$ cat src/rtl/rs232_rx_sram.sv
// rs232_rx_sram
//   Avalon-MM master that polls a UART for received bytes and writes each one
//   into SRAM at incrementing byte addresses, until one full frame of
//   TOTAL_ADDR bytes has been stored.
//
//   Handshakes:
//     Avalon read: an access completes on a cycle where avm_read=1 and
//     avm_waitrequest=0. avm_address/avm_read hold steady while stalled.
//     SRAM write: sram_wr_req is held, with addr/data stable, until
//     sram_wr_ack is seen high. ack is only looked at while req is high.
//
//   Ports:
//     avm_clk, avm_rst             clock, asynchronous active-high reset
//     avm_address/read/readdata    UART register reads (status, RX data)
//     avm_write/writedata          unused write path, tied low
//     avm_waitrequest              slave stall
//     recv_start/recv_abort        frame control from the top-level controller
//     recv_finished                sticky "frame stored" flag
//     sram_wr_addr/data/req/ack    write port toward the SRAM arbiter
//     rs232_rx_state               current FSM state for debug/LEDs
module rs232_rx_sram #(
  parameter int         TOTAL_ADDR  = 76800,
  parameter int         ADDR_W      = 17,
  parameter logic [4:0] RX_BASE     = 5'd0,
  parameter logic [4:0] STATUS_BASE = 5'd8,
  parameter int         RX_OK_BIT   = 7
) (
  input  logic              avm_clk,
  input  logic              avm_rst,
  output logic [4:0]        avm_address,
  output logic              avm_read,
  input  logic [31:0]       avm_readdata,
  output logic              avm_write,
  output logic [31:0]       avm_writedata,
  input  logic              avm_waitrequest,
  input  logic              recv_start,
  input  logic              recv_abort,
  output logic              recv_finished,
  output logic [ADDR_W-1:0] sram_wr_addr,
  output logic [7:0]        sram_wr_data,
  output logic              sram_wr_req,
  input  logic              sram_wr_ack,
  output logic [3:0]        rs232_rx_state
);

  typedef enum logic [3:0] {
    S_IDLE       = 4'd0,
    S_WAIT_RECV  = 4'd1,
    S_READ_DATA  = 4'd2,
    S_WRITE_SRAM = 4'd3
  } state_t;

  localparam logic [ADDR_W-1:0] LAST_ADDR = ADDR_W'(TOTAL_ADDR - 1);

  state_t            state_r, state_n;
  logic [4:0]        address_r, address_n;
  logic              read_r, read_n;
  logic              finished_r, finished_n;
  logic [ADDR_W-1:0] wr_addr_r, wr_addr_n;
  logic [7:0]        wr_data_r, wr_data_n;
  logic              wr_req_r, wr_req_n;
  logic              abort_pending_r, abort_pending_n;
  logic              xfer_done;
  logic              abort_now;
  logic              take_abort;
  logic              unused_readdata;

  // Only the low byte and the status flag are consumed.
  assign unused_readdata = ^avm_readdata[31:8];

  assign xfer_done = read_r & ~avm_waitrequest;
  // An abort raised on the very cycle a transfer completes is honoured there.
  assign abort_now = abort_pending_r | recv_abort;

  always_ff @(posedge avm_clk or posedge avm_rst) begin
    if (avm_rst) begin
      state_r         <= S_IDLE;
      address_r       <= STATUS_BASE;
      read_r          <= 1'b0;
      finished_r      <= 1'b0;
      wr_addr_r       <= '0;
      wr_data_r       <= '0;
      wr_req_r        <= 1'b0;
      abort_pending_r <= 1'b0;
    end else begin
      state_r         <= state_n;
      address_r       <= address_n;
      read_r          <= read_n;
      finished_r      <= finished_n;
      wr_addr_r       <= wr_addr_n;
      wr_data_r       <= wr_data_n;
      wr_req_r        <= wr_req_n;
      abort_pending_r <= abort_pending_n;
    end
  end

  always_comb begin
    state_n         = state_r;
    address_n       = address_r;
    read_n          = read_r;
    finished_n      = finished_r;
    wr_addr_n       = wr_addr_r;
    wr_data_n       = wr_data_r;
    wr_req_n        = wr_req_r;
    abort_pending_n = abort_pending_r;
    take_abort      = 1'b0;

    if (state_r != S_IDLE && recv_abort) abort_pending_n = 1'b1;

    case (state_r)
      S_IDLE: begin
        read_n = 1'b0;
        if (recv_start) begin
          state_n    = S_WAIT_RECV;
          read_n     = 1'b1;
          address_n  = STATUS_BASE;
          finished_n = 1'b0;
          wr_addr_n  = '0;
        end
      end
      S_WAIT_RECV: begin
        if (xfer_done) begin
          if (abort_now) begin
            take_abort = 1'b1;
          end else if (avm_readdata[RX_OK_BIT]) begin
            state_n   = S_READ_DATA;
            address_n = RX_BASE;
          end
          // flag clear: keep polling status with read held high
        end
      end
      S_READ_DATA: begin
        if (xfer_done) begin
          if (abort_now) begin
            take_abort = 1'b1;  // byte is dropped
          end else begin
            wr_data_n = avm_readdata[7:0];
            read_n    = 1'b0;
            wr_req_n  = 1'b1;
            state_n   = S_WRITE_SRAM;
          end
        end
      end
      S_WRITE_SRAM: begin
        if (sram_wr_ack) begin
          wr_req_n = 1'b0;
          // Finishing the last byte takes priority over a pending abort.
          if (wr_addr_r == LAST_ADDR) begin
            state_n         = S_IDLE;
            wr_addr_n       = '0;
            finished_n      = 1'b1;
            abort_pending_n = 1'b0;
            address_n       = STATUS_BASE;
          end else if (abort_now) begin
            take_abort = 1'b1;
          end else begin
            wr_addr_n = wr_addr_r + 1'b1;
            state_n   = S_WAIT_RECV;
            read_n    = 1'b1;
            address_n = STATUS_BASE;
          end
        end
      end
      default: state_n = S_IDLE;
    endcase

    if (take_abort) begin
      state_n         = S_IDLE;
      read_n          = 1'b0;
      wr_req_n        = 1'b0;
      wr_addr_n       = '0;
      finished_n      = 1'b0;
      abort_pending_n = 1'b0;
      address_n       = STATUS_BASE;
    end
  end

  assign avm_address    = address_r;
  assign avm_read       = read_r;
  assign avm_write      = 1'b0;
  assign avm_writedata  = '0;
  assign recv_finished  = finished_r;
  assign sram_wr_addr   = wr_addr_r;
  assign sram_wr_data   = wr_data_r;
  assign sram_wr_req    = wr_req_r;
  assign rs232_rx_state = state_r;

endmodule

$ cat config.mk
export PLATFORM = asap7
export DESIGN_NAME = rs232_rx_sram
export DESIGN_NICKNAME = d
export VERILOG_FILES = /design/src/rtl/rs232_rx_sram.sv
export SDC_FILE = /design/constraint.sdc
export NUM_CORES = 1
export LEC_CHECK = 0
export ABC_AREA = 1
export BUFFER_PORTS_ARGS = -buffer_cell BUFx4_ASAP7_75t_R
export CORE_ASPECT_RATIO = 0.7
export CORE_UTILIZATION = 45
export CORNER = TC
export DETAILED_ROUTE_END_ITERATION = 10
export PLACE_DENSITY = 0.74
export SYNTH_ARGS = -nofsm -noshare
export SYNTH_HDL_FRONTEND = slang
export SYNTH_SLANG_ARGS = --single-unit
$ cat constraint.sdc
# times in ps, capacitances in fF
create_clock -name avm_clk -period 940 [get_ports avm_clk]
set_input_delay 47 -clock avm_clk [delete_from_list [all_inputs] [get_ports avm_clk]]
set_output_delay 47 -clock avm_clk [all_outputs]
set_load 1 [all_outputs]
==> summary.md, run 1 <==
| Metric | Value |
|---|---|
| Status | `finished clean` |
| Fin crit period | `416 ps` |
| Setup TNS | `0 ps` |
| Clk slew on worst S/H paths | `23 ps` |
| Diode count | `0` |
| Pwr dens | `4730 nW/µm²` |
| CTS tree | `built` |
| Unique masters post-synth | `31` |
| RSZ-0062 raised after global routing | `no` |
| GRT Resource Usage Total | `0.0685` |
| Share of layout cells above drive strength 1 | `0.282` |
| Min-Delay Path Class | `in -> reg` |
| Max Fclk | `2.40 GHz` |
| # clock sinks | `32` |
| Detailed placer's ending HPWL | `526 µm` |
| Top FF cell, synth | `DFFASRHQNx1` |
| Area of the multi-input gates | `17.7 µm²` |
| Nets | `413` |
| Cell area after placement | `41.6 µm²` |
| Slew Limit Fails | `0` |
| Final Cell Area | `42.5 µm²` |
| # port buffers | `44` |
| Filler cells | `459` |
| Seq cells post-synth | `32` |
| Final setup violation count | `0` |
| Hold Crit Start | `avm_readdata[1]` |
| Pre-antenna DRT Iters | `3` |
| Global-route wire length before repair | `1070 µm` |
| Synth top area share | `0.336` |
| Syn-to-layout area delta | `17.7%` |
| Slew @ Worst Pin | `137 ps` |
| Sequential fraction of the synthesis area | `0.336` |
| Reg2reg start | `rs232_rx_state[1]` |
| Max-Cap Viols | `0` |
| Asr flop ratio synth | `1.00` |
| Critical setup path kind | `reg -> reg` |
| Gate Count Post-Synth | `301` |
| Critical path startpoint | `rs232_rx_state[1]` |
| Post-synth top cells | `BUFx2 (43), INVx1 (43), NOR2x1 (39)` |
| Pin count of the biggest net entering global routing | `33` |
| Total number of vias | `2490` |
| Post-CTS resize count | `0` |
| Routed wire per std cell | `1.53 µm` |
| GPL Wtd Cong | `0.557` |
| M2 Routed Length | `260 µm` |
| Critical Path Max Stage Delay | `95 ps` |
| Vias/cell | `5.79` |
| CTS H-tree depth | `2` |
| # DRC | `0` |
| Vias in the first global route | `2266` |
| Overflow after GRT | `0` |
| Relative slew slack | `0.573` |
| Top cells by area, synth | `DFFASRHQNx1 (34%), NOR2x1 (9.5%), BUFx2 (8.7%)` |
| Iter 0 DRT Violations | `59` |
| Post-Syn Area | `36.1 µm²` |
| Post-Route WL | `656 µm` |
| Tcrit/Tclk final | `0.443` |
| CP required | `976 ps` |
| Total Power | `0.201 mW` |
| Peak supply drop | `1720 µV` |
| I/O pins | `108` |
| Worst endpoint data arrival time | `452 ps` |
| Die Width | `12.7 µm` |
| Length of routed M4 wiring | `75 µm` |
| Crit path launch type | `register` |
| Reg area | `12.1 µm²` |
| Die extent in y | `9.49 µm` |
| Crit Path Max Fanout | `21` |
| Root Buffer | `BUFx4` |
| Leading area contributor after synthesis | `DFFASRHQNx1` |
| Synth Area per Inst | `0.120 µm²` |
| Row Count | `27` |
| Critical Path Sink Type | `register` |
| Longest Clk Path Bufs | `2` |
| Total leakage power | `32.9 nW` |
| Full die area | `121 µm²` |
| Hold Vio Cnt, Final | `0` |
| Synthesis Warnings | `1` |
| Post-cts hold buffer count | `0` |
| Initial Util | `0.466` |
| WHS | `17.3 ps` |
| Worst skew pair latency | `55 ps` |
| Worst Skew | `3.56 ps` |
| Ordered cell list for the critical path | `NOR2x2 > INVx2 > OR3x1 > AOI21x1 > NOR2x2 > AOI21x1 > BUFx3 > NAND2x1 > OAI22x1` |
| DRT antenna net count | `0` |
| WL M3 | `280 µm` |
| CTS Buf Count | `5` |
| Core outline area | `77.6 µm²` |
| CP max-delay cell | `DFFASRHQNx1` |
| Post-CTS Setup Inserts | `0` |
[flip-flops by register name, summed over array words and instances (netlist names)]
name and cells:
abort_pending_r 1, avm_address 1, avm_read 1, recv_finished 1
rs232_rx_state 2, sram_wr_addr 17, sram_wr_data 8, sram_wr_req 1
[worst max-delay path, delay by kind of cell, from the launching register on]
kind	cells	cell delay, ps
buf+inv	2	76
compound gates	3	101
simple gates	4	120
flops	1	95
[power by group]
part / switching (mW) / total, mW / internal (mW)
Sequential: 0.0103 / 0.0567 / 0.0464
Clock: 0.0151 / 0.0301 / 0.0150
Combinational: 0.0678 / 0.114 / 0.0461
[stage by stage]
stage	util	instances	setup WS, ps
finish	0.548	430	524
global route	0.548	430	509
CTS	0.548	430	525
detailed placement	0.537	422	524
global placement	0.537	422	527
floorplan	-	370	628
[cells by family (layout without fill, tap and decap cells)]
group / Yosys count / count (layout) / share of synthesized area
buffers and inverters: 100 / 106 / 0.172
XOR/XNOR: 10 / 10 / 0.0444
other: 2 / 71 / 0.00242
AO/OA/AOI/OAI: 53 / 53 / 0.157
flip-flops: 32 / 32 / 0.336
AND/OR/NAND/NOR: 104 / 104 / 0.288
[cell usage in the layout (no fill, tap or decap), drive strengths merged]
cell type  instances
OAI21             14
AO21              21
AOI21              9
AOI22              1
NOR3               4
OA21               6
OR4                1
TIEHI             32
OAI22              2
INV               54
XOR2              10
DFFASRHQN         32
NOR2              43
AND4               1
AND3               9
TIELO             39
NAND3              7
NAND2             21
AND2              14
OR3                4
BUF               52
[area by class of cell]
| cell class | count | area share |
|---|---|---|
| well taps | 54 | 0.0371 |
| tie cells | 71 | 0.0731 |
| inverters | 52 | 0.0580 |
| flip-flops and latches | 32 | 0.286 |
| multi-input cells | 167 | 0.416 |
| repair buffers | 46 | 0.110 |
| clock buffers | 6 | 0.0168 |
| clock inverters | 2 | 0.00377 |
[worst paths after layout]
kind / to / slack [ps] / cells past startpoint
min in group asynchronous: sram_wr_addr[6] / 32 / 3
max in group asynchronous: avm_address[3] / 847 / 3
worst max register to register: sram_wr_addr[2] / 524 / 9
worst min register to register: sram_wr_addr[3] / 63 / 1
worst min-delay path: sram_wr_data[1] / 17 / 2
worst max-delay path: sram_wr_addr[2] / 524 / 9
[metal layers]
layer,vias up,GRT usage,part of all wire
M7,-,0,0
M6,0,0,0
M5,0,0.0289,0.061
M4,53,0.0297,0.11
M3,169,0.115,0.43
M2,1307,0.164,0.40
M1,961,-,-
Power figures use the tool's default switching activity.
==> inputs of run 2 (changes only) <==
--- a/config.mk
+++ b/config.mk
@@ -5,13 +5,13 @@
 export SDC_FILE = /design/constraint.sdc
 export NUM_CORES = 1
 export LEC_CHECK = 0
-export ABC_AREA = 1
+export ABC_AREA = 0
 export BUFFER_PORTS_ARGS = -buffer_cell BUFx4_ASAP7_75t_R
 export CORE_ASPECT_RATIO = 0.7
 export CORE_UTILIZATION = 45
 export CORNER = TC
 export DETAILED_ROUTE_END_ITERATION = 10
-export PLACE_DENSITY = 0.74
+export PLACE_DENSITY = 0.76
 export SYNTH_ARGS = -nofsm -noshare
 export SYNTH_HDL_FRONTEND = slang
 export SYNTH_SLANG_ARGS = --single-unit
==> constraint.sdc (replaced) <==
# times in ps, capacitances in fF
create_clock -name avm_clk -period 400 [get_ports avm_clk]
set_input_delay 20 -clock avm_clk [delete_from_list [all_inputs] [get_ports avm_clk]]
set_output_delay 20 -clock avm_clk [all_outputs]
set_load 1 [all_outputs]
==> run 2 against run 1 <==
Compared with the run above: non-clock buffer count grew 10; die area shrank 12%; critical path depth shrank 3; clock skew grew 0.92 ps; register-to-register slack lost 480 ps; wire length shrank 6.3%.
==> summary.md, run 2 <==
| Metric | Value |
|---|---|
| CP max-delay cell | `DFFASRHQNx1` |
| CP dominant cell by count | `NOR2x2` |
| Slew @ Worst Pin | `148 ps (+11.4 ps)` |
| Critical Path Sink Type | `register` |
| Worst reg2reg path depth | `6 (-3)` |
| DRT antenna net count | `0 (unchanged)` |
| RR Endpoint | `sram_wr_addr[1]` |
| Full die area | `106 µm² (-12%)` |
| Crit path launch type | `register` |
| Top cells by area, synth | `DFFASRHQNx1 (39%), BUFx2 (11%), AO21x1 (7.1%)` |
| Peak supply drop | `3690 µV (+110%)` |
| Cell with the most instances after synthesis | `BUFx2` |
| Max Fclk | `2.82 GHz (+17%)` |
| Crit Path Max Fanout | `25 (+19%)` |
| Status | `finished clean` |
| Post-Syn Area | `30.8 µm² (-15%)` |
| I/O pins | `108 (unchanged)` |
| Hold Crit Start | `sram_wr_ack` |
| M3 Track Usage GR | `0.127 (+0.0119)` |
| # DRC | `0 (unchanged)` |
| Total leakage power | `28.7 nW (-13%)` |
| Critical path startpoint | `sram_wr_addr[0]` |
| Overflow after GRT | `0 (unchanged)` |
| CTS H-tree depth | `2 (unchanged)` |
| Commonest non-fill, non-tap cell in the layout | `BUFx4` |
| Pre-antenna DRT Iters | `4 (+1)` |
| RSZ-0062 raised after global routing | `no` |
| Seq cells post-synth | `32 (unchanged)` |
| Reg2reg setup slack | `45 ps (-479 ps)` |
| Asr flop ratio synth | `1.00 (unchanged)` |
| Setup TNS | `0 ps (unchanged)` |
| GRT Resource Usage Total | `0.0747 (+0.00613)` |
| Most frequent cells in the layout | `BUFx4 (44), TIELOx1 (39), INVx1 (37)` |
| Critical Path Max Stage Delay | `78 ps (-17 ps)` |
| Die extent in y | `8.92 µm (-6.0%)` |
| Sequential fraction of the synthesis area | `0.394 (+0.0575)` |
| Cell depth of the worst min-delay path | `3 (+1)` |
| Vias in the first global route | `2293 (+1.2%)` |
| # clock sinks | `32 (unchanged)` |
| CTS tree | `built` |
| Reg2reg start | `sram_wr_addr[0]` |
| Slew Limit Fails | `0 (unchanged)` |
| GPL Wtd Cong | `0.523 (-6.2%)` |
| Syn-to-layout area delta | `22.0%` |
| Synth top area share | `0.394 (+0.0575)` |
| Final setup violation count | `0 (unchanged)` |
| Max-Cap Viols | `0 (unchanged)` |
| Post-Route WL | `615 µm (-6.3%)` |
| Synth Area per Inst | `0.122 µm² (+1.6%)` |
| Share of layout cells above drive strength 1 | `0.289 (+0.00678)` |
| Hold Vio Cnt, Final | `0 (unchanged)` |
| Min-Delay Path Class | `in -> reg` |
| Fin crit period | `355 ps (-61.4 ps)` |
| Die Width | `11.9 µm (-6.4%)` |
| Vias/cell | `6.17 (+6.5%)` |
| Tcrit/Tclk final | `0.887 (+0.444)` |
| GR peak layer | `M2` |
| Relative slew slack | `0.537 (-0.0358)` |
| Diode count | `0 (unchanged)` |
| Worst Skew | `4.48 ps (+0.917 ps)` |
| Iter 0 DRT Violations | `99 (+68%)` |
| Detailed placer's ending HPWL | `471 µm (-10%)` |
| Total number of vias | `2380 (-4.4%)` |
| Core outline area | `66.3 µm² (-14%)` |
| Worst skew pair latency | `51 ps (-5 ps)` |
| Post-synth top cells | `BUFx2 (48), INVx1 (37), DFFASRHQNx1 (32)` |
| CP required | `446 ps (-530 ps)` |
| Ordered cell list for the critical path | `OR5x1 > NOR2x2 > AND5x2 > NOR2x2 > AO21x1 > AO32x1` |
| Synthesis Warnings | `1 (unchanged)` |
| Longest Clk Path Bufs | `2 (unchanged)` |
| Top FF cell, synth | `DFFASRHQNx1` |
| Root Buffer | `BUFx2` |
| Post-CTS Setup Inserts | `0 (unchanged)` |
| Flip-flop count of the largest register after layout | `17 (unchanged)` |
| M2 usage | `0.166 (+0.00227)` |
| CTS Buf Count | `5 (unchanged)` |
| Leading area contributor after synthesis | `DFFASRHQNx1` |
| # port buffers | `44 (unchanged)` |
| Gate Count Post-Synth | `253 (-16%)` |
| Clk slew on worst S/H paths | `30 ps (+7 ps)` |
| Initial Util | `0.465 (-0.000887)` |
| Routed wire per std cell | `1.59 µm (+4.4%)` |
| Grt M4 use | `0.0365 (+0.00683)` |
| Final Cell Area | `37.6 µm² (-11%)` |
| Global-route wire length before repair | `1010 µm (-5.4%)` |
| Nets | `373 (-9.7%)` |
| Row Count | `25 (-7.4%)` |
| Critical setup path kind | `reg -> reg` |
| Worst endpoint data arrival time | `400 ps (-51 ps)` |
| Unique masters post-synth | `26 (-16%)` |
| Cell area after placement | `36.3 µm² (-13%)` |
| Pin count of the biggest net entering global routing | `26 (-21%)` |
| Pwr dens | `10700 nW/µm² (+130%)` |
| Hold Crit Endpoint | `abort_pending_r` |
==> run 2: cell count changes after synthesis, moves of 8 or more <==
cell,before,now
AND2x2,13,4
AO21x1,14,25
AO32x1,0,10
NOR2x1,39,10
OA21x2,6,16
OR2x2,0,8
XOR2x2,10,0
==> run 2: layout make-up <==
cell class	instances	area, µm²
clock buffer	8	0.685
multi-input combinational	132	13.2
tap	50	1.46
inverter	37	1.62
tie	71	3.11
fill	386	28.7
sequential	32	12.1
timing repair buffer	56	5.41
==> run 2: report_power, final <==
part,internal (mW),switching (mW)
clock network,0.0259,0.0312
registers,0.0981,0.0221
logic,0.113,0.112
total,0.237,0.165
==> run 2: metal layers <==
metal / up-vias / wire length [µm]
M1: 893 / -
M4: 52 / 81
M3: 179 / 264
M7: - / 0
M2: 1256 / 222
M6: 0 / 0
M5: 0 / 46
==> run 2: metrics by stage <==
stage	cells	worst slack (ps)	power (mW)	utilization	hold slack [ps]
finish	386	45.3	0.402	0.567	3.15
global route	386	35.1	0.420	0.567	1.79
CTS	386	47.7	0.403	0.567	2.12
detailed placement	369	55.0	0.346	0.547	54.8
global placement	369	55.8	0.343	0.547	54.6
floorplan	322	75.0	0.308	-	30.7
==> run 2: worst max-delay path by stage <==
stage | end | slack [ps] | cells after the start
3_5_place_dp | sram_wr_addr[16] | 55 | 6
5_1_grt | sram_wr_addr[6] | 35 | 6
3_3_place_gp | sram_wr_addr[6] | 56 | 6
6_report | sram_wr_addr[1] | 45 | 6
2_1_floorplan | sram_wr_addr[16] | 75 | 7
4_1_cts | sram_wr_addr[16] | 48 | 6
==> run 2: repair_timing <==
action | 4_1_cts | 5_1_grt
endpoints found under the setup margin | 0 | 0
hold buffers | 9 | 0
hold endpoints to repair | 18 | 0
gates resized for setup | 0 | 0
==> run 2: cell families after synthesis <==
kind of cell,count (synthesis),share of synthesized area
AND/OR/NAND/NOR,63,0.194
buffers and inverters,87,0.175
other,2,0.00284
AO/OA/AOI/OAI,69,0.234
flip-flops,32,0.394
==> run 2: critical path: cells and delay by family, from the launching register on <==
kind,cells,cell delay (ps)
DFF,1,78
AOI/OAI and AO/OA,2,63
and+or+nand+nor,4,199
==> inputs of run 3 (changes only) <==
--- a/config.mk
+++ b/config.mk
@@ -10,6 +10,7 @@
 export CORE_ASPECT_RATIO = 0.7
 export CORE_UTILIZATION = 45
 export CORNER = TC
+export CTS_BUF_LIST = BUFx8_ASAP7_75t_R
 export DETAILED_ROUTE_END_ITERATION = 10
 export PLACE_DENSITY = 0.76
 export SYNTH_ARGS = -nofsm -noshare
==> run 3 against run 2 <==
Compared with the run above: combinational power is essentially flat; sequential power is essentially flat; fmax grew 1.0%; global-route usage shrank 0.15 points; critical path depth is the same; sequential cell count is the same; register-to-register slack gained 4 ps; largest cell class unchanged; clock power grew 48%; setup slack gained 3.6 ps.
==> summary.md, run 3 (synthesis gave the netlist of run 2 again) <==
| Metric | Value |
|---|---|
| Routed wire per std cell | `1.60 µm (+0.22%)` |
| Crit path max-delay family | `simple AND/OR/NAND/NOR gates` |
| Die extent in y | `8.92 µm (unchanged)` |
| Critical Path Sink Type | `register` |
| Nets | `364 (-2.4%)` |
| Flip-flop count of the largest register after layout | `17 (unchanged)` |
| I/O pins | `108 (unchanged)` |
| GRT Resource Usage Total | `0.0731 (-0.00151)` |
| Hold Vio Cnt, Final | `0 (unchanged)` |
| Overflow after GRT | `0 (unchanged)` |
| Clk slew on worst S/H paths | `14 ps (-15 ps)` |
| Filler cells | `396 (+2.6%)` |
| CP dominant cell by count | `NOR2x2` |
| Relative slew slack | `0.539 (+0.00221)` |
| Commonest non-fill, non-tap cell in the layout | `BUFx4` |
| Slew @ Worst Pin | `147 ps (-0.708 ps)` |
| Worst endpoint data arrival time | `392 ps (-8 ps)` |
| Worst skew pair latency | `47 ps (-4 ps)` |
| # clock sinks | `32 (unchanged)` |
| Critical setup path kind | `reg -> reg` |
| GPL Wtd Cong | `0.523 (unchanged)` |
| Critical path buffers and inverters | `0 (unchanged)` |
| Longest Clk Path Bufs | `2 (unchanged)` |
| Detailed placer's ending HPWL | `471 µm (unchanged)` |
| Max-Cap Viols | `0 (unchanged)` |
| Post-CTS Setup Inserts | `0 (unchanged)` |
| CTS Buf Count | `5 (unchanged)` |
| DRT antenna net count | `0 (unchanged)` |
| Post-Route WL | `602 µm (-2.1%)` |
| Ordered cell list for the critical path | `OR5x1 > NOR2x2 > AND5x2 > NOR2x2 > AO21x1 > AO32x1` |
| Vias in the first global route | `2230 (-2.7%)` |
| Reg area | `12.1 µm² (unchanged)` |
| Total Power | `0.429 mW (+6.7%)` |
| Die Width | `11.9 µm (unchanged)` |
| Share of layout cells above drive strength 1 | `0.263 (-0.0257)` |
| # port buffers | `44 (unchanged)` |
| WHS | `2.90 ps (-0.249 ps)` |
| Iter 0 DRT Violations | `93 (-6.1%)` |
| Row Count | `25 (unchanged)` |
| Diode count | `0 (unchanged)` |
| Root Buffer | `BUFx8` |
| Initial Util | `0.465 (unchanged)` |
| Vias/cell | `6.20 (+0.54%)` |
| Pre-antenna DRT Iters | `4 (unchanged)` |
| Post-CTS resize count | `0 (unchanged)` |
| Post-cts hold buffer count | `0 (-9)` |
| Final Util | `0.564 (-0.00308)` |
| CP max-delay cell | `OR5x1` |
| CTS H-tree depth | `2 (unchanged)` |
| Crit path launch type | `register` |
| Slew Limit Fails | `0 (unchanged)` |
| Fin crit period | `351 ps (-3.55 ps)` |
| Setup TNS | `0 ps (unchanged)` |
| Full die area | `106 µm² (unchanged)` |
| Global-route wire length before repair | `990 µm (-2.0%)` |
| Critical Path Max Stage Delay | `76 ps (about the same)` |
| Core outline area | `66.3 µm² (unchanged)` |
| Peak supply drop | `3880 µV (+5.2%)` |
| RSZ-0062 raised after global routing | `no` |
| CTS tree | `built` |
| Min-Delay Path Class | `in -> async` |
| Status | `finished clean` |
| Total leakage power | `28.9 nW (+0.53%)` |
| Syn-to-layout area delta | `21.3%` |
| Area of the multi-input gates | `13.2 µm² (unchanged)` |
| Tcrit/Tclk final | `0.878 (-0.00889)` |
| Most frequent cells in the layout | `BUFx4 (44), INVx1 (39), TIELOx1 (39)` |
| CP required | `441 ps (-5 ps)` |
| Final setup violation count | `0 (unchanged)` |
| Crit Path Max Fanout | `25 (unchanged)` |
| Total number of vias | `2337 (-1.8%)` |
| Pin count of the biggest net entering global routing | `26 (unchanged)` |
| Worst Skew | `2.17 ps (-2.30 ps)` |
| Pwr dens | `11500 nW/µm² (+7.3%)` |
| Max Fclk | `2.85 GHz (+1.0%)` |
| # DRC | `0 (unchanged)` |
==> run 3: cell types whose count changed in the layout (fill, tap and decap cells not counted) <==
cell	delta
BUFx2	-16
BUFx8	+5
INVx1	+2
==> run 3: metal layers <==
layer  wire length (µm)  track usage  up-vias
M4                   86       0.0396       49
M7                    0            0        -
M1                    -            -      875
M5                   42       0.0345        0
M6                    0            0        0
M3                  254        0.123      184
M2                  218        0.166     1229
==> run 3: worst register-to-register path, stage delays in order (launching register included) <==
cell and delay, ps:
DFFASRHQNx1 73, OR5x1 77, NOR2x2 26, AND5x2 55, NOR2x2 44, AO21x1 41, AO32x1 29
==> run 3: metrics by stage <==
stage / worst slack, ps / cells / cell area (µm²)
after detailed placement: 55.0 / 369 / 36.3
after global routing: 39.4 / 377 / 37.4
after CTS: 51.5 / 377 / 37.4
after floorplan: 75.0 / 322 / 33.8
after global placement: 55.8 / 369 / 36.3
final: 48.9 / 377 / 37.4
==> run 3: where the power goes <==
group          switching (mW)  total (mW)  internal, mW
Sequential             0.0220       0.121        0.0990
Combinational           0.112       0.224         0.112
Clock                  0.0329      0.0845        0.0516
==> run 3: worst paths after layout <==
path,from,depth (start not counted),end,slack (ps)
min,avm_rst,2,sram_wr_addr[12],3
max reg2reg,sram_wr_addr[0],6,sram_wr_addr[6],49
min in group avm_clk,avm_readdata[5],2,sram_wr_data[5],4
max,sram_wr_addr[0],6,sram_wr_addr[6],49
max in group asynchronous,avm_rst,3,avm_read,313
min reg2reg,sram_wr_addr[9],1,sram_wr_addr[9],68
==> run 3: layout make-up <==
cell class	instances	area share
multi-input cells	132	0.353
well taps	50	0.0390
flip-flops and latches	32	0.324
repair buffers	47	0.127
clock inverters	2	0.00234
tie cells	71	0.0830
clock buffers	6	0.0281
inverters	37	0.0433
